This run uses the ASAP7 PDK with modified .lib files. The gates' delay, capacitance and power values were changed, so the results differ from those of the original ASAP7. The other PDK files (.lef, .gds, wire RC) are unchanged.

## src/rtl/ofdm_bin_demapper_if.sv

```systemverilog
// Stream/result bundle for ofdm_bin_demapper.
// Input side: FFT bin stream (i_bin, i_bin_valid, i_cycle_done) plus the
// downstream ready (i_ready). Output side: decoded frame result (o_symbol,
// o_peak_bin, o_peak_mag, o_valid) and error pulses (o_frame_err, o_overrun).
// master = producer/consumer environment, slave = the demapper.
interface ofdm_bin_demapper_if #(
  parameter int unsigned N = 16
);
  logic [2*N-1:0] i_bin;
  logic           i_bin_valid;
  logic           i_cycle_done;
  logic [3:0]     o_symbol;
  logic [3:0]     o_peak_bin;
  logic [N:0]     o_peak_mag;
  logic           o_valid;
  logic           i_ready;
  logic           o_frame_err;
  logic           o_overrun;

  modport master (
    output i_bin, i_bin_valid, i_cycle_done, i_ready,
    input  o_symbol, o_peak_bin, o_peak_mag, o_valid, o_frame_err, o_overrun
  );

  modport slave (
    input  i_bin, i_bin_valid, i_cycle_done, i_ready,
    output o_symbol, o_peak_bin, o_peak_mag, o_valid, o_frame_err, o_overrun
  );
endinterface

```

## src/rtl/ofdm_bin_demapper.sv

```systemverilog
// OFDM bin demapper: collects one 16-bin FFT frame, computes |re|+|im| per
// bin, flags activity on data subcarriers 1/2/4/8 and tracks the peak bin.
// Ports:
//   i_clk  - clock, rising edge
//   i_rst  - synchronous active-high reset
//   bus    - ofdm_bin_demapper_if.slave: bin stream in, frame result out
//            with valid/ready handshake, frame_err/overrun one-cycle pulses.
module ofdm_bin_demapper #(
  parameter int unsigned N      = 16,
  parameter int unsigned Q      = 8,
  parameter int unsigned BINS   = 16,
  parameter int unsigned THRESH = 128
) (
  input  logic                 i_clk,
  input  logic                 i_rst,
  ofdm_bin_demapper_if.slave   bus
);

  if (BINS != 16) begin : g_bins_chk
    $error("ofdm_bin_demapper supports BINS=16 only");
  end
  if (Q >= N) begin : g_q_chk
    $error("ofdm_bin_demapper: Q must be below N");
  end

  typedef enum logic {COLLECT, SYNC} state_t;

  localparam logic [N:0] THR = (N+1)'(THRESH);

  state_t       state_q, state_d;
  logic [3:0]   idx_q, idx_d;
  logic [3:0]   act_q, act_d;
  logic [N:0]   peak_q, peak_d;
  logic [3:0]   peak_idx_q, peak_idx_d;
  logic [3:0]   symbol_q, symbol_d;
  logic [3:0]   peak_bin_q, peak_bin_d;
  logic [N:0]   peak_mag_q, peak_mag_d;
  logic         valid_q, valid_d;
  logic         frame_err_q, frame_err_d;
  logic         overrun_q, overrun_d;

  logic [N:0]   re_ext, im_ext, re_abs, im_abs, mag;
  logic [3:0]   act_nx;
  logic [N:0]   peak_nx;
  logic [3:0]   peak_idx_nx;

  always_comb begin
    // Sign-extend before negating so -2^(N-1) maps to +2^(N-1) exactly.
    re_ext = {bus.i_bin[2*N-1], bus.i_bin[2*N-1:N]};
    im_ext = {bus.i_bin[N-1],   bus.i_bin[N-1:0]};
    re_abs = re_ext[N] ? -re_ext : re_ext;
    im_abs = im_ext[N] ? -im_ext : im_ext;
    mag    = re_abs + im_abs;

    act_nx = act_q;
    case (idx_q)
      4'd1:    act_nx[0] = (mag >= THR);
      4'd2:    act_nx[1] = (mag >= THR);
      4'd4:    act_nx[2] = (mag >= THR);
      4'd8:    act_nx[3] = (mag >= THR);
      default: ;
    endcase

    // Strict compare keeps the lower index on ties; bin 0 always seeds.
    if (idx_q == 4'd0 || mag > peak_q) begin
      peak_nx     = mag;
      peak_idx_nx = idx_q;
    end else begin
      peak_nx     = peak_q;
      peak_idx_nx = peak_idx_q;
    end
  end

  always_comb begin
    state_d     = state_q;
    idx_d       = idx_q;
    act_d       = act_q;
    peak_d      = peak_q;
    peak_idx_d  = peak_idx_q;
    symbol_d    = symbol_q;
    peak_bin_d  = peak_bin_q;
    peak_mag_d  = peak_mag_q;
    valid_d     = valid_q & ~bus.i_ready;
    frame_err_d = 1'b0;
    overrun_d   = 1'b0;

    case (state_q)
      COLLECT: begin
        if (bus.i_bin_valid) begin
          act_d      = act_nx;
          peak_d     = peak_nx;
          peak_idx_d = peak_idx_nx;
          if (idx_q == 4'd15) begin
            if (bus.i_cycle_done) begin
              idx_d = 4'd0;
              // Result slot is free if empty or being drained this cycle.
              if (!valid_q || bus.i_ready) begin
                symbol_d   = act_nx;
                peak_bin_d = peak_idx_nx;
                peak_mag_d = peak_nx;
                valid_d    = 1'b1;
              end else begin
                overrun_d = 1'b1;
              end
            end else begin
              frame_err_d = 1'b1;
              state_d     = SYNC;
            end
          end else if (bus.i_cycle_done) begin
            frame_err_d = 1'b1;
            state_d     = SYNC;
          end else begin
            idx_d = idx_q + 4'd1;
          end
        end
      end
      SYNC: begin
        if (bus.i_bin_valid && bus.i_cycle_done) begin
          state_d = COLLECT;
          idx_d   = 4'd0;
        end
      end
      default: state_d = COLLECT;
    endcase
  end

  always_ff @(posedge i_clk) begin
    if (i_rst) begin
      state_q     <= COLLECT;
      idx_q       <= '0;
      act_q       <= '0;
      peak_q      <= '0;
      peak_idx_q  <= '0;
      symbol_q    <= '0;
      peak_bin_q  <= '0;
      peak_mag_q  <= '0;
      valid_q     <= 1'b0;
      frame_err_q <= 1'b0;
      overrun_q   <= 1'b0;
    end else begin
      state_q     <= state_d;
      idx_q       <= idx_d;
      act_q       <= act_d;
      peak_q      <= peak_d;
      peak_idx_q  <= peak_idx_d;
      symbol_q    <= symbol_d;
      peak_bin_q  <= peak_bin_d;
      peak_mag_q  <= peak_mag_d;
      valid_q     <= valid_d;
      frame_err_q <= frame_err_d;
      overrun_q   <= overrun_d;
    end
  end

  assign bus.o_symbol    = symbol_q;
  assign bus.o_peak_bin  = peak_bin_q;
  assign bus.o_peak_mag  = peak_mag_q;
  assign bus.o_valid     = valid_q;
  assign bus.o_frame_err = frame_err_q;
  assign bus.o_overrun   = overrun_q;

endmodule
```

## src/flat_wrapper.sv

```systemverilog
// flat-port wrapper written by rule: the top's interface ports become plain ports
module ofdm_bin_demapper_flat 
#(
  parameter int unsigned N      = 16,
  parameter int unsigned Q      = 8,
  parameter int unsigned BINS   = 16,
  parameter int unsigned THRESH = 128
)
  (i_clk, i_rst, bus_i_bin, bus_i_bin_valid, bus_i_cycle_done, bus_i_ready, bus_o_symbol, bus_o_peak_bin, bus_o_peak_mag, bus_o_valid, bus_o_frame_err, bus_o_overrun);
  ofdm_bin_demapper_if #(.N(N)) bus_i ();
  input  logic i_clk;
  input  logic i_rst;
  input wire logic [$bits(bus_i.i_bin)-1:0] bus_i_bin;
  input wire logic [$bits(bus_i.i_bin_valid)-1:0] bus_i_bin_valid;
  input wire logic [$bits(bus_i.i_cycle_done)-1:0] bus_i_cycle_done;
  input wire logic [$bits(bus_i.i_ready)-1:0] bus_i_ready;
  output wire logic [$bits(bus_i.o_symbol)-1:0] bus_o_symbol;
  output wire logic [$bits(bus_i.o_peak_bin)-1:0] bus_o_peak_bin;
  output wire logic [$bits(bus_i.o_peak_mag)-1:0] bus_o_peak_mag;
  output wire logic [$bits(bus_i.o_valid)-1:0] bus_o_valid;
  output wire logic [$bits(bus_i.o_frame_err)-1:0] bus_o_frame_err;
  output wire logic [$bits(bus_i.o_overrun)-1:0] bus_o_overrun;
  assign bus_i.i_bin = bus_i_bin;
  assign bus_i.i_bin_valid = bus_i_bin_valid;
  assign bus_i.i_cycle_done = bus_i_cycle_done;
  assign bus_i.i_ready = bus_i_ready;
  assign bus_o_symbol = bus_i.o_symbol;
  assign bus_o_peak_bin = bus_i.o_peak_bin;
  assign bus_o_peak_mag = bus_i.o_peak_mag;
  assign bus_o_valid = bus_i.o_valid;
  assign bus_o_frame_err = bus_i.o_frame_err;
  assign bus_o_overrun = bus_i.o_overrun;
  ofdm_bin_demapper #(.N(N), .Q(Q), .BINS(BINS), .THRESH(THRESH)) u_core (.i_clk(i_clk), .i_rst(i_rst), .bus(bus_i));
endmodule
```

## config.mk

```make
export PLATFORM = asap7
export DESIGN_NAME = ofdm_bin_demapper_flat
export DESIGN_NICKNAME = d
export VERILOG_FILES = /design/src/rtl/ofdm_bin_demapper_if.sv /design/src/rtl/ofdm_bin_demapper.sv /design/src/flat_wrapper.sv
export SDC_FILE = /design/constraint.sdc
export NUM_CORES = 1
export LEC_CHECK = 0
export BUFFER_PORTS_ARGS = -buffer_cell BUFx2_ASAP7_75t_R
export CORE_MARGIN = 1
export CORE_UTILIZATION = 55
export CORNER = WC
export CTS_CLUSTER_DIAMETER = 25
export CTS_CLUSTER_SIZE = 10
export DETAILED_ROUTE_END_ITERATION = 7
export PLACE_DENSITY_LB_ADDON = 0.2
export SLEW_MARGIN = 5
export SYNTH_ARGS = -nofsm -noshare
export SYNTH_HDL_FRONTEND = slang
export SYNTH_SLANG_ARGS = --single-unit
export WC_NLDM_LIB_FILES = /design/modified/asap7sc7p5t_AO_RVT_SS_nldm_211120.lib /design/modified/asap7sc7p5t_INVBUF_RVT_SS_nldm_220122.lib /design/modified/asap7sc7p5t_OA_RVT_SS_nldm_211120.lib /design/modified/asap7sc7p5t_SIMPLE_RVT_SS_nldm_211120.lib /design/modified/asap7sc7p5t_SEQ_RVT_SS_nldm_220123.lib
```

## constraint.sdc

```tcl
# times in ps, capacitances in fF
create_clock -name i_clk -period 679 [get_ports i_clk]
set_input_delay 0 -clock i_clk [delete_from_list [all_inputs] [get_ports i_clk]]
set_output_delay 0 -clock i_clk [all_outputs]
set_load 5 [all_outputs]
```

## asap7_excerpts/config.mk

```make
# Excerpt of asap7/config.mk
# A value set with ?= is a default, which the design's own settings replace.
export DONT_USE_CELLS          = *x1p*_ASAP7* *xp*_ASAP7*
export DONT_USE_CELLS          += SDF* ICG*
export MIN_ROUTING_LAYER       ?= M2
export MIN_CLK_ROUTING_LAYER   ?= M4
export MAX_ROUTING_LAYER       ?= M7
```

## asap7_excerpts/tech.lef

```lef
# Excerpt of asap7/lef/asap7_tech_1x_201209.lef
LAYER M2
  TYPE ROUTING ;
  DIRECTION HORIZONTAL ;
  WIDTH 0.018 ;
  PITCH 0.045 0.036 ;
END M2
LAYER M3
  TYPE ROUTING ;
  DIRECTION VERTICAL ;
  PITCH 0.036 ;
  WIDTH 0.018 ;
END M3
LAYER M4
  TYPE ROUTING ;
  DIRECTION HORIZONTAL ;
  PITCH 0.048 ;
  WIDTH 0.024 ;
END M4
LAYER M5
  TYPE ROUTING ;
  DIRECTION VERTICAL ;
  PITCH 0.048 ;
  WIDTH 0.024 ;
END M5
LAYER M6
  TYPE ROUTING ;
  DIRECTION HORIZONTAL ;
  PITCH 0.064 ;
  WIDTH 0.032 ;
END M6
LAYER M7
  TYPE ROUTING ;
  DIRECTION VERTICAL ;
  PITCH 0.064 ;
  WIDTH 0.032 ;
  TYPE ROUTING ;
  DIRECTION VERTICAL ;
END M7
# Excerpt of asap7/lef/asap7sc7p5t_28_R_1x_220121a.lef
SITE asap7sc7p5t
  CLASS CORE ;
  SIZE 0.054 BY 0.270 ;
END asap7sc7p5t
```

## asap7_excerpts/setRC.tcl

```tcl
# Excerpt of asap7/setRC.tcl
# kohm/um and fF/um, for estimates until the routed wires are extracted.
set_layer_rc -layer M2 -resistance 4.62311E-02 -capacitance 1.84542E-01
set_layer_rc -layer M3 -resistance 3.63251E-02 -capacitance 1.53955E-01
set_layer_rc -layer M4 -resistance 2.03083E-02 -capacitance 1.89434E-01
set_layer_rc -layer M5 -resistance 1.93005E-02 -capacitance 1.71593E-01
set_layer_rc -layer M6 -resistance 1.18619E-02 -capacitance 1.76146E-01
set_layer_rc -layer M7 -resistance 1.25311E-02 -capacitance 1.47030E-01
set_wire_rc -signal -resistance 3.23151E-02 -capacitance 1.73323E-01
set_wire_rc -clock -resistance 5.13971E-02 -capacitance 1.44549E-01
```

## asap7_excerpts/modified/cells.lib

```liberty
/* Modified .lib (not the original ASAP7 values) */
/* An excerpt, not the whole library; the values are the modified ones that the flow read. Cells:
   for some kinds of gate, the type with the most total area after synthesis (run 1). It also covers
   part of the worst setup path after synthesis (run 1). Some of that path's arcs have their delay
   table, with only the index points near the path's slews and loads. Of an arc's conditions, only
   those that set its delay on the path are kept. The other tables are samples, cut to their first
   index points. Units and nominal conditions, the same in each file, are given once. Everything
   else is left out. */
/* /design/modified/asap7sc7p5t_AO_RVT_SS_nldm_211120.lib (modified) */
library (asap7sc7p5t_AO_RVT_SS_nldm_211120) {
  delay_model : table_lookup;
  capacitive_load_unit (1,ff);
  leakage_power_unit : "1pW";
  time_unit : "1ps";
  voltage_unit : "1V";
  nom_voltage : 0.63;
  lu_table_template (delay_template_7x7_x1) {
    variable_1 : input_net_transition;
    variable_2 : total_output_net_capacitance;
  }
  cell (AOI211x1_ASAP7_75t_R) {
    area : 0.17496;
    leakage_power () {
      value : 2490.5;
    }
    pin (Y) {
      direction : output;
      function : "(!A1 * !B * !C) + (!A2 * !B * !C)";
    }
    pin (A1) {
      direction : input;
      capacitance : 0.661836;
    }
    pin (A2) {
      direction : input;
      capacitance : 0.73329;
    }
    pin (B) {
      direction : input;
      capacitance : 0.713501;
    }
    pin (C) {
      direction : input;
      capacitance : 0.786836;
    }
  }
  cell (AOI221x1_ASAP7_75t_R) {
    area : 0.20412;
    pin (Y) {
      direction : output;
      function : "(!A1 * !B1 * !C) + (!A1 * !B2 * !C) + (!A2 * !B1 * !C) + (!A2 * !B2 * !C)";
      timing () {
        related_pin : "C";
        timing_sense : negative_unate;
        timing_type : combinational;
        when : "(A1 * !A2 * B1 * !B2)";
        cell_rise (delay_template_7x7_x1) {
          index_1 ("10, 20, 40");
          index_2 ("2.88, 5.76");
          values ( \
            "25.1993, 42.1046", \
            "26.7995, 43.8541", \
            "30.3837, 47.4098" \
          );
        }
      }
    }
    pin (A1) {
      direction : input;
      capacitance : 0.714168;
    }
    pin (A2) {
      direction : input;
      capacitance : 0.674883;
    }
    pin (B1) {
      direction : input;
      capacitance : 0.715257;
    }
    pin (B2) {
      direction : input;
      capacitance : 0.680543;
    }
    pin (C) {
      direction : input;
      capacitance : 0.71046;
    }
  }
}
/* /design/modified/asap7sc7p5t_INVBUF_RVT_SS_nldm_220122.lib (modified) */
library (asap7sc7p5t_INVBUF_RVT_SS_nldm_211120) {
  lu_table_template (delay_template_7x7_x1) {
    variable_1 : input_net_transition;
    variable_2 : total_output_net_capacitance;
  }
  cell (BUFx2_ASAP7_75t_R) {
    area : 0.0729;
    leakage_power () {
      value : 3790.66;
    }
    pin (Y) {
      direction : output;
      function : "A";
    }
    pin (A) {
      direction : input;
      capacitance : 0.491305;
    }
  }
  cell (BUFx3_ASAP7_75t_R) {
    area : 0.08748;
    pin (Y) {
      direction : output;
      function : "A";
      timing () {
        related_pin : "A";
        timing_sense : positive_unate;
        timing_type : combinational;
        cell_rise (delay_template_7x7_x1) {
          index_1 ("5, 10, 20");
          index_2 ("5.76, 11.52");
          values ( \
            "21.4926, 29.9662", \
            "22.678, 31.1555", \
            "25.1732, 33.6477" \
          );
        }
      }
    }
    pin (A) {
      direction : input;
      capacitance : 0.570076;
    }
  }
  cell (INVx1_ASAP7_75t_R) {
    area : 0.04374;
    leakage_power () {
      value : 1081.95;
    }
    pin (Y) {
      direction : output;
      function : "!A";
      timing () {
        related_pin : "A";
        timing_sense : negative_unate;
        timing_type : combinational;
        cell_rise (delay_template_7x7_x1) {
          index_1 ("5, 10, 20");
          index_2 ("0.72, 1.44");
          values ( \
            "9.43923, 13.8921", \
            "11.1202, 15.6038", \
            "14.4495, 19.0274" \
          );
        }
      }
    }
    pin (A) {
      direction : input;
      capacitance : 0.607704;
    }
  }
}
/* /design/modified/asap7sc7p5t_OA_RVT_SS_nldm_211120.lib (modified) */
library (asap7sc7p5t_OA_RVT_SS_nldm_211120) {
  lu_table_template (delay_template_7x7_x1) {
    variable_1 : input_net_transition;
    variable_2 : total_output_net_capacitance;
  }
  power_lut_template (power_template_7x7_x1) {
    variable_1 : input_transition_time;
    variable_2 : total_output_net_capacitance;
  }
  cell (OA211x2_ASAP7_75t_R) {
    area : 0.11664;
    leakage_power () {
      value : 5117.96;
    }
    pin (Y) {
      direction : output;
      function : "(A1 * B * C) + (A2 * B * C)";
      timing () {
        related_pin : "A1";
        timing_sense : positive_unate;
        timing_type : combinational;
        cell_fall (delay_template_7x7_x1) {
          index_1 ("5, 10, 20");
          index_2 ("1.44, 2.88");
          values ( \
            "30.2246, 34.0032", \
            "30.9782, 34.7629", \
            "32.3802, 36.1607" \
          );
        }
      }
      internal_power () {
        related_pin : "C";
        when : "(!A1 * A2 * B)";
        rise_power (power_template_7x7_x1) {
          index_1 ("5, 10");
          index_2 ("1.44, 2.88");
          values ( \
            "0.191791, 0.196817", \
            "0.19089, 0.19593" \
          );
        }
      }
    }
    pin (A1) {
      direction : input;
      capacitance : 0.416317;
    }
    pin (A2) {
      direction : input;
      capacitance : 0.442891;
    }
    pin (B) {
      direction : input;
      capacitance : 0.335747;
    }
    pin (C) {
      direction : input;
      capacitance : 0.345144;
    }
  }
}
/* /design/modified/asap7sc7p5t_SIMPLE_RVT_SS_nldm_211120.lib (modified) */
library (asap7sc7p5t_SIMPLE_RVT_SS_nldm_211120) {
  lu_table_template (delay_template_7x7_x1) {
    variable_1 : input_net_transition;
    variable_2 : total_output_net_capacitance;
  }
  power_lut_template (power_template_7x7_x1) {
    variable_1 : input_transition_time;
    variable_2 : total_output_net_capacitance;
  }
  cell (AND2x2_ASAP7_75t_R) {
    area : 0.08748;
    leakage_power () {
      value : 4200.74;
    }
    pin (Y) {
      direction : output;
      function : "(A * B)";
      timing () {
        related_pin : "A";
        timing_sense : positive_unate;
        timing_type : combinational;
        cell_rise (delay_template_7x7_x1) {
          index_1 ("5, 10");
          index_2 ("1.44, 2.88, 5.76");
          values ( \
            "22.9486, 27.55, 35.6546", \
            "24.105, 28.7042, 36.8144" \
          );
        }
      }
    }
    pin (A) {
      direction : input;
      capacitance : 0.554895;
    }
    pin (B) {
      direction : input;
      capacitance : 0.608081;
    }
  }
  cell (MAJx2_ASAP7_75t_R) {
    area : 0.13122;
    leakage_power () {
      value : 7614.54;
    }
    pin (Y) {
      direction : output;
      function : "(A * B) + (A * C) + (B * C)";
      timing () {
        related_pin : "A";
        timing_sense : positive_unate;
        timing_type : combinational;
        cell_rise (delay_template_7x7_x1) {
          index_1 ("5, 10");
          index_2 ("1.44, 2.88, 5.76");
          values ( \
            "25.368, 30.0796, 38.2387", \
            "26.5883, 31.2868, 39.4558" \
          );
        }
      }
    }
    pin (A) {
      direction : input;
      capacitance : 0.644821;
    }
    pin (B) {
      direction : input;
      capacitance : 1.21363;
    }
    pin (C) {
      direction : input;
      capacitance : 1.02384;
    }
  }
  cell (NAND2x1_ASAP7_75t_R) {
    area : 0.08748;
    leakage_power () {
      value : 1580.85;
    }
    pin (Y) {
      direction : output;
      function : "(!A) + (!B)";
      timing () {
        related_pin : "B";
        timing_sense : negative_unate;
        timing_type : combinational;
        cell_rise (delay_template_7x7_x1) {
          index_1 ("20, 40");
          index_2 ("0.72, 1.44, 2.88");
          values ( \
            "17.3725, 22.0965, 31.5482", \
            "22.8744, 29.0938, 38.8303" \
          );
        }
      }
    }
    pin (A) {
      direction : input;
      capacitance : 0.887903;
    }
    pin (B) {
      direction : input;
      capacitance : 0.887466;
    }
  }
  cell (NOR2x1_ASAP7_75t_R) {
    area : 0.08748;
    leakage_power () {
      value : 2461.6;
    }
    pin (Y) {
      direction : output;
      function : "(!A * !B)";
    }
    pin (A) {
      direction : input;
      capacitance : 1.18466;
    }
    pin (B) {
      direction : input;
      capacitance : 1.20412;
    }
  }
  cell (NOR2x2_ASAP7_75t_R) {
    area : 0.1458;
    pin (Y) {
      direction : output;
      function : "(!A * !B)";
      timing () {
        related_pin : "A";
        timing_sense : negative_unate;
        timing_type : combinational;
        cell_fall (delay_template_7x7_x1) {
          index_1 ("20, 40, 80, 160");
          index_2 ("2.88, 5.76");
          values ( \
            "20.3953, 27.3232", \
            "27.3705, 34.7895", \
            "37.5301, 47.5911", \
            "51.9634, 66.243" \
          );
        }
      }
    }
    pin (A) {
      direction : input;
      capacitance : 2.28076;
    }
    pin (B) {
      direction : input;
      capacitance : 2.4283;
    }
  }
  cell (OR3x1_ASAP7_75t_R) {
    area : 0.08748;
    leakage_power () {
      value : 3388.91;
    }
    pin (Y) {
      direction : output;
      function : "(A) + (B) + (C)";
    }
    pin (A) {
      direction : input;
      capacitance : 0.626064;
    }
    pin (B) {
      direction : input;
      capacitance : 0.582429;
    }
    pin (C) {
      direction : input;
      capacitance : 0.583023;
    }
  }
  cell (OR4x1_ASAP7_75t_R) {
    area : 0.10206;
    pin (Y) {
      direction : output;
      function : "(A) + (B) + (C) + (D)";
      timing () {
        related_pin : "D";
        timing_sense : positive_unate;
        timing_type : combinational;
        cell_fall (delay_template_7x7_x1) {
          index_1 ("5, 10");
          index_2 ("2.88, 5.76, 11.52");
          values ( \
            "68.913, 84.615, 112.407", \
            "69.8589, 85.5791, 113.372" \
          );
        }
      }
    }
    pin (A) {
      direction : input;
      capacitance : 0.631546;
    }
    pin (B) {
      direction : input;
      capacitance : 0.581263;
    }
    pin (C) {
      direction : input;
      capacitance : 0.576672;
    }
    pin (D) {
      direction : input;
      capacitance : 0.598438;
    }
  }
  cell (XNOR2x2_ASAP7_75t_R) {
    area : 0.16038;
    leakage_power () {
      value : 8068.7;
    }
    pin (Y) {
      direction : output;
      function : "(A * B) + (!A * !B)";
      timing () {
        related_pin : "B";
        timing_sense : negative_unate;
        timing_type : combinational;
        when : "!A";
        cell_fall (delay_template_7x7_x1) {
          index_1 ("10, 20, 40");
          index_2 ("2.88, 5.76");
          values ( \
            "58.5412, 67.5719", \
            "61.5495, 70.5937", \
            "66.9726, 76.0082" \
          );
        }
      }
      internal_power () {
        related_pin : "B";
        when : "!A";
        rise_power (power_template_7x7_x1) {
          index_1 ("5, 10, 20");
          index_2 ("1.44, 2.88");
          values ( \
            "0.459246, 0.465798", \
            "0.455043, 0.461458", \
            "0.450898, 0.45735" \
          );
        }
      }
    }
    pin (A) {
      direction : input;
      capacitance : 0.811972;
    }
    pin (B) {
      direction : input;
      capacitance : 0.772912;
    }
  }
}
/* /design/modified/asap7sc7p5t_SEQ_RVT_SS_nldm_220123.lib (modified) */
library (asap7sc7p5t_SEQ_RVT_SS_nldm_220123) {
  lu_table_template (delay_template_7x7) {
    variable_1 : input_net_transition;
    variable_2 : total_output_net_capacitance;
  }
  power_lut_template (passive_power_template_7x1) {
    variable_1 : input_transition_time;
  }
  cell (DFFHQNx1_ASAP7_75t_R) {
    area : 0.2916;
    leakage_power () {
      value : 8437.28;
    }
    pin (QN) {
      direction : output;
      function : "IQN";
      timing () {
        related_pin : "CLK";
        timing_sense : non_unate;
        timing_type : rising_edge;
        cell_rise (delay_template_7x7) {
          index_1 ("5, 10");
          index_2 ("0.72, 1.44");
          values ( \
            "38.5804, 42.8594", \
            "39.5923, 43.8684" \
          );
        }
      }
    }
    pin (CLK) {
      direction : input;
      capacitance : 0.401974;
      internal_power () {
        when : "(!D * !QN)";
        fall_power (passive_power_template_7x1) {
          index_1 ("5, 10, 20");
          values ( \
            "0.410685, 0.408771, 0.405043" \
          );
        }
      }
    }
    pin (D) {
      direction : input;
      capacitance : 0.472253;
    }
    ff (IQN,IQNN) {
      clocked_on : "CLK";
      next_state : "!D";
    }
  }
}
```

# results with the modified .lib
# The excerpt's cells in the synthesized netlist (run 1)
# lib_cell count area_um2
set synth_cells_by_type {}
lappend synth_cells_by_type {DFFHQNx1 58 16.913}
lappend synth_cells_by_type {XNOR2x2 41 6.576}
lappend synth_cells_by_type {OA211x2 48 5.599}
lappend synth_cells_by_type {NOR2x1 52 4.549}
lappend synth_cells_by_type {BUFx2 54 3.937}
lappend synth_cells_by_type {AOI211x1 21 3.674}
lappend synth_cells_by_type {INVx1 83 3.630}
lappend synth_cells_by_type {AND2x2 34 2.974}
lappend synth_cells_by_type {NAND2x1 33 2.887}
lappend synth_cells_by_type {OR3x1 26 2.274}
lappend synth_cells_by_type {OR4x1 17 1.735}
lappend synth_cells_by_type {MAJx2 10 1.312}
lappend synth_cells_by_type {AOI221x1 5 1.021}
lappend synth_cells_by_type {BUFx3 10 0.875}
lappend synth_cells_by_type {NOR2x2 2 0.292}
lappend synth_cells_by_type {{other types (28)} 232 29.379}
lappend synth_cells_by_type {total 726 87.626}

# Cell delays on the worst setup path before layout (run 1)
# No wires, ideal clock.
dict set report synth_path_start {
  path_kind {input port to flip-flop}
  port_arrival_ps 0.0
}
# lib_cell arc edges input_slew_ps load_fF cell_delay_ps t_out_ps
set synth_arcs {}
lappend synth_arcs {OR4x1 {D -> Y} {fall -> fall} 0.0 3.42 70.9 70.9}
lappend synth_arcs {BUFx3 {A -> Y} {fall -> fall} 46.4 8.05 34.7 105.6}
lappend synth_arcs {OA21x2 {A1 -> Y} {fall -> fall} 23.0 0.80 23.7 129.4}
lappend synth_arcs {XOR2x2 {B -> Y} {fall -> rise} 9.1 4.11 59.8 189.2}
lappend synth_arcs {XOR2x2 {B -> Y} {rise -> fall} 38.0 3.06 52.3 241.5}
lappend synth_arcs {NAND2x1 {B -> Y} {fall -> rise} 26.9 0.70 19.1 260.7}
lappend synth_arcs {AO211x2 {C -> Y} {rise -> rise} 23.9 0.57 20.8 281.4}
lappend synth_arcs {BUFx3 {A -> Y} {rise -> rise} 9.3 6.84 24.1 305.5}
lappend synth_arcs {AO21x1 {A1 -> Y} {rise -> rise} 25.7 0.77 18.5 324.0}
lappend synth_arcs {XNOR2x2 {B -> Y} {rise -> fall} 11.3 4.68 64.6 388.6}
lappend synth_arcs {XNOR2x1 {B -> Y} {fall -> fall} 34.8 0.58 35.2 423.8}
lappend synth_arcs {OR4x1 {C -> Y} {fall -> fall} 19.2 0.71 54.9 478.8}
lappend synth_arcs {AOI221x1 {C -> Y} {fall -> rise} 20.9 4.71 37.8 516.6}
lappend synth_arcs {NOR2x2 {A -> Y} {rise -> fall} 69.7 3.64 37.4 554.0}
lappend synth_arcs {BUFx4f {A -> Y} {fall -> fall} 37.8 4.81 27.3 581.2}
lappend synth_arcs {OA211x2 {A1 -> Y} {fall -> fall} 13.2 0.57 29.1 610.4}
lappend synth_arcs {BUFx3 {A -> Y} {fall -> fall} 12.4 0.47 16.8 627.2}
dict set report synth_capture {
  t_arrival_ps 627.2
  t_required_ps 674.9
  setup_slack_ps 47.7
}

# results with the modified .lib
==> results.yml, run 1 <==
run_status:
  outcome: "finished, final reports clean"
grt:
  grt_max_degree: 43
  first_global_vias: 5964
  overflow: 0
  track_usage_pct: 9.454
  grt_first_pass_wirelength_um: 2718
logic_synthesis:
  synthMostInstantiatedCell: "INVx1"
  synthTopCellsByCount: "83 x INVx1, 58 x DFFHQNx1, 54 x BUFx2"
  ys.flop_type: "DFFHQNx1"
  yosysWarnings: 1
  synth.area.top_cells: "DFFHQNx1 19%, XNOR2x2 7.5%, OA211x2 6.4%"
  syn_area_per_cell_um2: 0.1207
  ys_ff_latch: 58
  yosysSeqAreaShare_pct: 19.30
  synth.top_cell.area_share_pct: 19.30
  ys_types: 43
  synthCells: 726
  netlist_area_um2: 87.63
  synth_largest_area_cell: "DFFHQNx1"
  syn_nets: 764
  synthArstFlopShare_pct: 0
pwr:
  pwr_density_cell_nw_per_um2: 3568
  p_sw_uw: 124.3
  power_frac_seq_pct: 27.4
  power_leakage_nw: 2327
  p_int_uw: 206.7
  ir_drop_mv: 1.163
  pwr-share-clk_pct: 17.5
  switching_share_pct: 37.30
  combPwrFrac_pct: 55.1
min_path:
  min-delay-start: "bus_i_ready"
  hold_depth: 4
  hold_class: "in2reg"
floorplanning:
  coreArea_um2: 156.3
  row_count: 46
  die_y_um: 14.62
  die_area_um2: 213.8
  pin_count: 65
  die_w_um: 14.62
  start_util_pct: 56.07
route:
  first_pass_iters: 4
  num_vias: 6318
  wl_um: 1630
  drt-initial-drc-count: 185
  vias_per_cell: 7.415
  wl_per_cell_um: 1.913
  drtAntennaViolNets: 0
  drcViolationCount: 0
timing:
  setup_tns_ps: 0
  setup_viol_count_final: 0
  rsz0062_at_grt: "no"
  report.final.slew_viol_count: 0
  max_slew_margin_pct: 36.51
  hold_violations: 0
  period_minus_slack_ps: 619.5
  tightest_slew_ps: 203.2
  fmax_mhz: 1614
  period_share_pct: 91.24
  clock_skew_ps: 4.780
critical_path:
  worstSetupStartpoint: "bus_i_bin[2]"
  crit_required_ps: 729
  worst_setup_path_end_kind: "flip-flop"
  worst_path_max_delay_cell: "OR4x1"
  critPathArrivalTime_ps: 670
  critPathTopFamily: "simple AND/OR/NAND/NOR gates"
  path_max_fanout: 40
  rr_startpoint: "u_core.state_q"
  worst_setup_path_start_kind: "input port"
  criticalPathCategory: "in2reg"
  cp_cell_sequence: "BUFx2, OR4x1, BUFx3, NOR3x1, NOR3x1, XOR2x2, AND4x1, AOI21x1, OA22x2, XNOR2x1, XOR2x2, OR4x1, AOI221x1, BUFx6f, NOR2x2, OA211x2"
  path_buf_inv: 3
  worst-r2r-setup-slack_ps: 213
  rr_worst_depth: 6
  max_stage_delay_ps: 87
  cp_num_cells: 16
cells_and_area:
  num_antenna_cells: 0
  drive_gt1_share_pct: 44.34
  final_core_util_pct: 59.78
  area_growth_pct: 6.605
  final_nets: 793
clock_tree:
  clockRootBuffer: "BUFx4"
  cts.clk_slew.worst_paths_ps: 20
  postCtsSetupBuffers: 0
  ctsLongestPathBuffers: 2
  cts_sinks: 58
  numCtsBuffers: 9
  clock_latency_ps: 58
  tritoncts: "built"
  htreeDepth: 3
  cts_resized: 0
placed_design:
  gp_congestion: 0.5543
  dp_hpwl_um: 1300
  portBuffers: 64
run:
  drv_cap: 0
==> power groups by stage <==
stage	Sequential (mW)	Clock [mW]	Combinational, mW
floorplan	0.0909	0	0.166
global placement	0.0930	0	0.180
detailed placement	0.0933	0	0.183
CTS	0.0911	0.0589	0.183
global route	0.0917	0.0622	0.191
finish	0.0913	0.0584	0.184
==> state kept, by name (all words and copies together) (netlist names) <==
name and cells:
u_core.bus.o_peak_mag 17, u_core.bus.o_symbol 4, u_core.bus.o_overrun 1, u_core.state_q 1, u_core.idx_q 4, u_core.peak_idx_q 4
u_core.bus.o_peak_bin 4, u_core.act_q 4, u_core.bus.o_valid 1, u_core.peak_q 17, u_core.bus.o_frame_err 1
==> layer usage <==
layer	track usage, %	wire [µm]	vias to the layer above
M1	-	-	2590
M2	21.76	669	3447
M5	2.017	26	0
M3	19.40	820	257
M6	0	0	0
M7	0	0	-
M4	2.513	115	24
==> worst paths after layout <==
path	endpoint
setup / recovery	u_core.bus.o_peak_mag[8]
hold / removal	u_core.bus.o_valid
setup reg to reg	u_core.bus.o_peak_mag[8]
hold reg to reg	u_core.bus.o_peak_bin[2]
==> cell usage in the layout, fill, tap and decap left out, drive strengths merged, types with 19 or more instances in the layout <==
cell,netlist,routed
NAND2,34,34
OA21,40,40
OR3,26,26
AND2,34,34
OA211,48,48
DFFHQN,58,58
AOI211,21,21
OR2,19,19
XNOR2,49,49
BUF,68,99
INV,83,86
NOR2,54,54
AO21,23,23
==> cell families (layout without fill, tap and decap cells) <==
kind of cell             count (synthesis)  after routing  share of synthesized area, %
buffers and inverters                  151            185                         10.23
XOR/XNOR                                66             66                         12.21
flip-flops                              58             58                         19.30
AND/OR/NAND/NOR                        233            233                         25.17
AO/OA/AOI/OAI                          207            207                         31.35
adder cells (fa/ha/maj)                 11             11                         1.730
==> metrics by stage <==
| stage | instances | setup WS (ps) | instance area [µm²] | hold WS [ps] | power, mW |
|---|---|---|---|---|---|
| floorplan | 726 | 47.70 | 87.63 | 15.45 | 0.2564 |
| global placement | 828 | 15.85 | 90.92 | 33.84 | 0.2729 |
| detailed placement | 828 | 4.549 | 90.92 | 34.68 | 0.2758 |
| CTS | 852 | 61.89 | 93.41 | 1.041 | 0.3331 |
| global route | 852 | 38.68 | 93.41 | 0.5187 | 0.3453 |
| finish | 852 | 59.46 | 93.41 | 3.265 | 0.3333 |
==> layout make-up <==
class / count / area [µm²]
tap: 92 / 2.683
inverter: 83 / 3.630
timing repair buffer: 86 / 6.532
clock buffer: 13 / 1.706
multi-input combinational: 517 / 61.75
sequential: 58 / 16.91
fill: 824 / 62.85
clock inverter: 3 / 0.2041
==> tightest hold or removal path: cells and delay by family <==
kind | cells | cell delay (ps)
compound gates | 1 | 24
buf+inv | 2 | 29
simple gates | 1 | 18
==> timing repair <==
| action | in CTS | in global routing |
|---|---|---|
| hold endpoints to repair | 4 | 0 |
| hold buffers | 8 | 0 |
| setup endpoints to repair | 0 | 0 |
No activity file was read; power rests on OpenSTA's default activity.
==> inputs of run 2 (changes only) <==
--- a/config.mk
+++ b/config.mk
@@ -12,7 +12,8 @@
 export CTS_CLUSTER_DIAMETER = 25
 export CTS_CLUSTER_SIZE = 10
 export DETAILED_ROUTE_END_ITERATION = 7
-export PLACE_DENSITY_LB_ADDON = 0.2
+export PLACE_DENSITY_LB_ADDON = 0.1
+export RECOVER_POWER = 25
 export SLEW_MARGIN = 5
 export SYNTH_ARGS = -nofsm -noshare
 export SYNTH_HDL_FRONTEND = slang
# results with the modified .lib
==> run 2 against run 1 <==
Net effect:
- sequential share of layout area about the same
- routed wire length grew 0.31%
- combinational power hardly changed
- sequential cell count is the same
- critical path depth is 1 lower
- count of clock-buffer cells in the layout fell by 4
- final cell count grew 0.47%
- clock skew is 0.71 ps higher
- critical endpoint unchanged
- largest power group unchanged
==> results.yml, run 2 (same netlist as run 1, synthesis figures left out) <==
timing:
  fin_hold_ws_ps: 2.325
  tightest_slew_ps: 203.9
  setup_slack_ps: 66.58
  report.final.slew_viol_count: 0
  rsz0062_at_grt: "no"
  setup_tns_ps: 0
  setup_viol_count_final: 0
  hold_violations: 0
  fmax_mhz: 1633
  period_minus_slack_ps: 612.4
  clock_skew_ps: 5.485
  period_share_pct: 90.19
  max_slew_margin_pct: 36.27
clock_tree:
  cts_resized: 0
  htreeDepth: 3
  tritoncts: "built"
  ctsLongestPathBuffers: 2
  postCtsSetupBuffers: 0
  cts_hold_buf: 8
  clockRootBuffer: "BUFx4"
  cts.clk_slew.worst_paths_ps: 22
  clock_latency_ps: 59
  cts_sinks: 58
  numCtsBuffers: 9
route:
  wl_per_cell_um: 1.910
  wl_um: 1635
  num_vias: 6379
  drcViolationCount: 0
  drtAntennaViolNets: 0
  wl_m3_um: 783
  drt-initial-drc-count: 171
  vias_per_cell: 7.452
  wl_m2_um: 708
  first_pass_iters: 4
  routed-wl-m4_um: 121
grt:
  first_global_vias: 5970
  track_usage_pct: 9.345
  grt_first_pass_wirelength_um: 2712
  grt_max_degree: 43
  overflow: 0
cells_and_area:
  area_growth_pct: 6.689
  num_antenna_cells: 0
  fillCellCount: 848
  multi_input_area_um2: 61.75
  final_nets: 797
  seqCellArea_um2: 16.91
  drive_gt1_share_pct: 44.63
  layout_commonest_cell: "INVx1"
  layout_common_cells: "83 x INVx1, 72 x BUFx2, 58 x DFFHQNx1, 52 x NOR2x1, 48 x OA211x2"
placed_design:
  pre_cts_ws_ps: 9.015
  dp_hpwl_um: 1299
  gp_congestion: 0.5663
  portBuffers: 64
min_path:
  hold_class: "in2reg"
pwr:
  power.total_uw: 328.5
  ir_drop_mv: 1.123
  power_leakage_nw: 2335
  pwr_density_cell_nw_per_um2: 3514
floorplanning:
  start_util_pct: 56.07
  row_count: 46
  die_y_um: 14.62
  coreArea_um2: 156.3
  die_w_um: 14.62
  die_area_um2: 213.8
  pin_count: 65
critical_path:
  criticalPathCategory: "in2reg"
  worst_setup_path_end_kind: "flip-flop"
  worst_setup_path_start_kind: "input port"
  crit_required_ps: 731
  critPathArrivalTime_ps: 664
  path_max_fanout: 17
run_status:
  outcome: "finished, final reports clean"
run:
  drv_cap: 0
[run 2: final cells by class]
class	count	area share, %
Clock buffer	9	0.9825
Clock inverter	7	0.6394
Tap cell	92	2.870
Inverter	83	3.883
Sequential cell	58	18.09
Multi-Input combinational cell	517	66.05
Timing Repair Buffer	90	7.486
[run 2: per-layer routing]
metal	global-route usage, %	up-vias	share of wire, %
M6	0	0	0
M7	0	-	0
M4	2.643	21	7.4
M2	22.35	3495	43
M5	1.629	0	1.3
M1	-	2596	-
M3	18.59	267	48
[run 2: worst max-delay path, stage by stage]
cell and delay (ps):
BUFx2 21, OR4x1 59, BUFx6f 26, OR4x1 61
AO221x1 41, XNOR2x1 43, OR3x1 53, OR2x2 36
OA22x2 26, XNOR2x1 32, XOR2x2 44, OR4x1 57
AOI221x1 54, NOR2x2 65, OA211x2 38
[run 2: path summary, 6_finish.rpt]
| path | from | end | slack, ps | depth (start not counted) |
|---|---|---|---|---|
| worst max-delay path | bus_i_bin[18] | u_core.bus.o_peak_mag[8] | 67 | 15 |
| worst min-delay path | bus_i_ready | u_core.bus.o_valid | 2 | 4 |
| worst max register to register | u_core.state_q | u_core.bus.o_peak_mag[8] | 211 | 6 |
| worst min register to register | u_core.bus.o_peak_bin[2] | u_core.bus.o_peak_bin[2] | 47 | 1 |
[run 2: power by group]
group	leakage, nW	internal (mW)	switching, mW
combinational	1880	0.0957	0.0885
sequential	409	0.0821	0.00840
clock	44.5	0.0187	0.0328
total	2330	0.196	0.130
[run 2: metrics by stage]
| stage | instance area (µm²) | util [%] | cells |
|---|---|---|---|
| 3_3_place_gp | 91.39 | 58.48 | 832 |
| 4_1_cts | 93.49 | 59.82 | 856 |
| 2_1_floorplan | 87.63 | - | 726 |
| 3_5_place_dp | 91.39 | 58.48 | 832 |
| 5_1_grt | 93.49 | 59.82 | 856 |
| 6_report | 93.49 | 59.82 | 856 |
==> inputs of run 3 (changes only) <==
--- a/config.mk
+++ b/config.mk
@@ -12,7 +12,7 @@
 export CTS_CLUSTER_DIAMETER = 25
 export CTS_CLUSTER_SIZE = 10
 export DETAILED_ROUTE_END_ITERATION = 7
-export PLACE_DENSITY_LB_ADDON = 0.1
+export PLACE_DENSITY = 0.86
 export RECOVER_POWER = 25
 export SLEW_MARGIN = 5
 export SYNTH_ARGS = -nofsm -noshare
# results with the modified .lib
==> run 3 against run 2 <==
Net effect:
- critical path depth rose by 1
- non-clock buffer count fell by 9
- total power decreased by 0.92%
- critical path type unchanged
==> results.yml, run 3 (same netlist as run 1, synthesis figures left out) <==
critical_path:
  worst_setup_path_end_kind: "flip-flop"
  crit_required_ps: 729
  critPathArrivalTime_ps: 671
  worst_setup_path_start_kind: "input port"
  criticalPathCategory: "in2reg"
  path_max_fanout: 41
timing:
  report.final.slew_viol_count: 0
  rsz0062_at_grt: "no"
  tightest_slew_ps: 198.1
  fin_hold_ws_ps: 3.121
  setup_slack_ps: 57.91
  max_slew_margin_pct: 38.11
  fmax_mhz: 1610
  period_share_pct: 91.47
  clock_skew_ps: 2.884
  setup_viol_count_final: 0
  period_minus_slack_ps: 621.1
  setup_tns_ps: 0
  hold_violations: 0
floorplanning:
  row_count: 46
  die_w_um: 14.62
  die_area_um2: 213.8
  coreArea_um2: 156.3
  die_y_um: 14.62
  pin_count: 65
  start_util_pct: 56.07
clock_tree:
  cts_resized: 0
  cts.clk_slew.worst_paths_ps: 18
  tritoncts: "built"
  htreeDepth: 3
  cts_sinks: 58
  ctsLongestPathBuffers: 2
  clockRootBuffer: "BUFx4"
  postCtsSetupBuffers: 0
  clock_latency_ps: 56
  numCtsBuffers: 9
pwr:
  pwr-share-clk_pct: 15.7
  power_leakage_nw: 2301
  power_frac_seq_pct: 28.1
  combPwrFrac_pct: 56.2
  switching_share_pct: 37.32
  pwr_density_cell_nw_per_um2: 3510
  ir_drop_mv: 1.021
  p_sw_uw: 121.5
  p_int_uw: 201.7
cells_and_area:
  final_nets: 788
  layout_common_cells: "83 x INVx1, 72 x BUFx2, 58 x DFFHQNx1, 52 x NOR2x1, 48 x OA211x2"
  fillCellCount: 796
  layout_commonest_cell: "INVx1"
  drive_gt1_share_pct: 43.90
  area_growth_pct: 5.823
  num_antenna_cells: 0
  instances_no_fill: 846
  final_core_util_pct: 59.34
min_path:
  hold_class: "in2reg"
route:
  num_vias: 6400
  vias_per_cell: 7.565
  drtAntennaViolNets: 0
  first_pass_iters: 4
  wl_um: 1605
  drcViolationCount: 0
  drt-initial-drc-count: 175
  wl_m3_um: 799
  wl_per_cell_um: 1.897
  wl_m2_um: 631
  routed-wl-m4_um: 150
placed_design:
  portBuffers: 64
  pre_cts_ws_ps: 14.90
  gp_congestion: 0.5651
  dpl.cell_count: 824
  dp_hpwl_um: 1280
grt:
  first_global_vias: 5960
  track_usage_pct: 9.184
  grt_max_degree: 43
  overflow: 0
  grt_first_pass_wirelength_um: 2661
run:
  drv_cap: 0
run_status:
  outcome: "finished, final reports clean"
[run 3: through the flow]
stage               total power, mW  area (µm²)
floorplan                    0.2564       87.63
global placement             0.2702       90.57
detailed placement           0.2742       90.57
CTS                          0.3244       92.73
global route                 0.3359       92.73
finish                       0.3255       92.73
[run 3: critical path, stage by stage]
cell	delay, ps
BUFx2	21
OR4x1	72
BUFx3	36
OA31x2	25
XNOR2x2	51
XOR2x2	76
AND4x1	54
AOI21x1	17
OA22x2	28
XNOR2x1	38
XOR2x2	47
OR4x1	57
AOI221x1	18
BUFx6f	34
NOR2x2	48
OA211x2	36
[run 3: final cells by class]
type,instances,area [µm²],share of cell area [%]
multi-input cells,517,61.75,66.59
clock buffers,13,1.516,1.635
repair buffers,81,6.109,6.588
well taps,92,2.683,2.893
flip-flops and latches,58,16.91,18.24
clock inverters,2,0.1312,0.1415
inverters,83,3.630,3.915
[run 3: worst paths after layout]
check | start | to | slack [ps] | depth (start not counted)
setup / recovery | bus_i_bin[18] | u_core.bus.o_peak_mag[8] | 58 | 16
hold / removal | bus_i_cycle_done | u_core.state_q | 3 | 4
setup reg to reg | u_core.state_q | u_core.bus.o_peak_mag[8] | 223 | 6
hold reg to reg | u_core.bus.o_peak_bin[1] | u_core.bus.o_peak_bin[1] | 47 | 1
[run 3: power by group through the flow]
stage | clock [mW] | sequential (mW) | combinational, mW
6_report | 0.0512 | 0.0914 | 0.183
5_1_grt | 0.0544 | 0.0919 | 0.190
3_5_place_dp | 0 | 0.0932 | 0.181
3_3_place_gp | 0 | 0.0929 | 0.177
4_1_cts | 0.0515 | 0.0912 | 0.182
2_1_floorplan | 0 | 0.0909 | 0.166
[run 3: what timing repair did]
action	CTS	global route
endpoints found under the hold margin	4	0
hold buffers	7	0
setup endpoints to repair	0	0
[run 3: routing by layer]
| metal | GRT usage, % | vias up | part of all wire (%) |
|---|---|---|---|
| M7 | 0 | - | 0 |
| M6 | 0 | 0 | 0 |
| M5 | 1.901 | 2 | 1.4 |
| M4 | 2.475 | 22 | 9.3 |
| M3 | 18.81 | 321 | 50 |
| M2 | 21.19 | 3472 | 39 |
| M1 | - | 2583 | - |
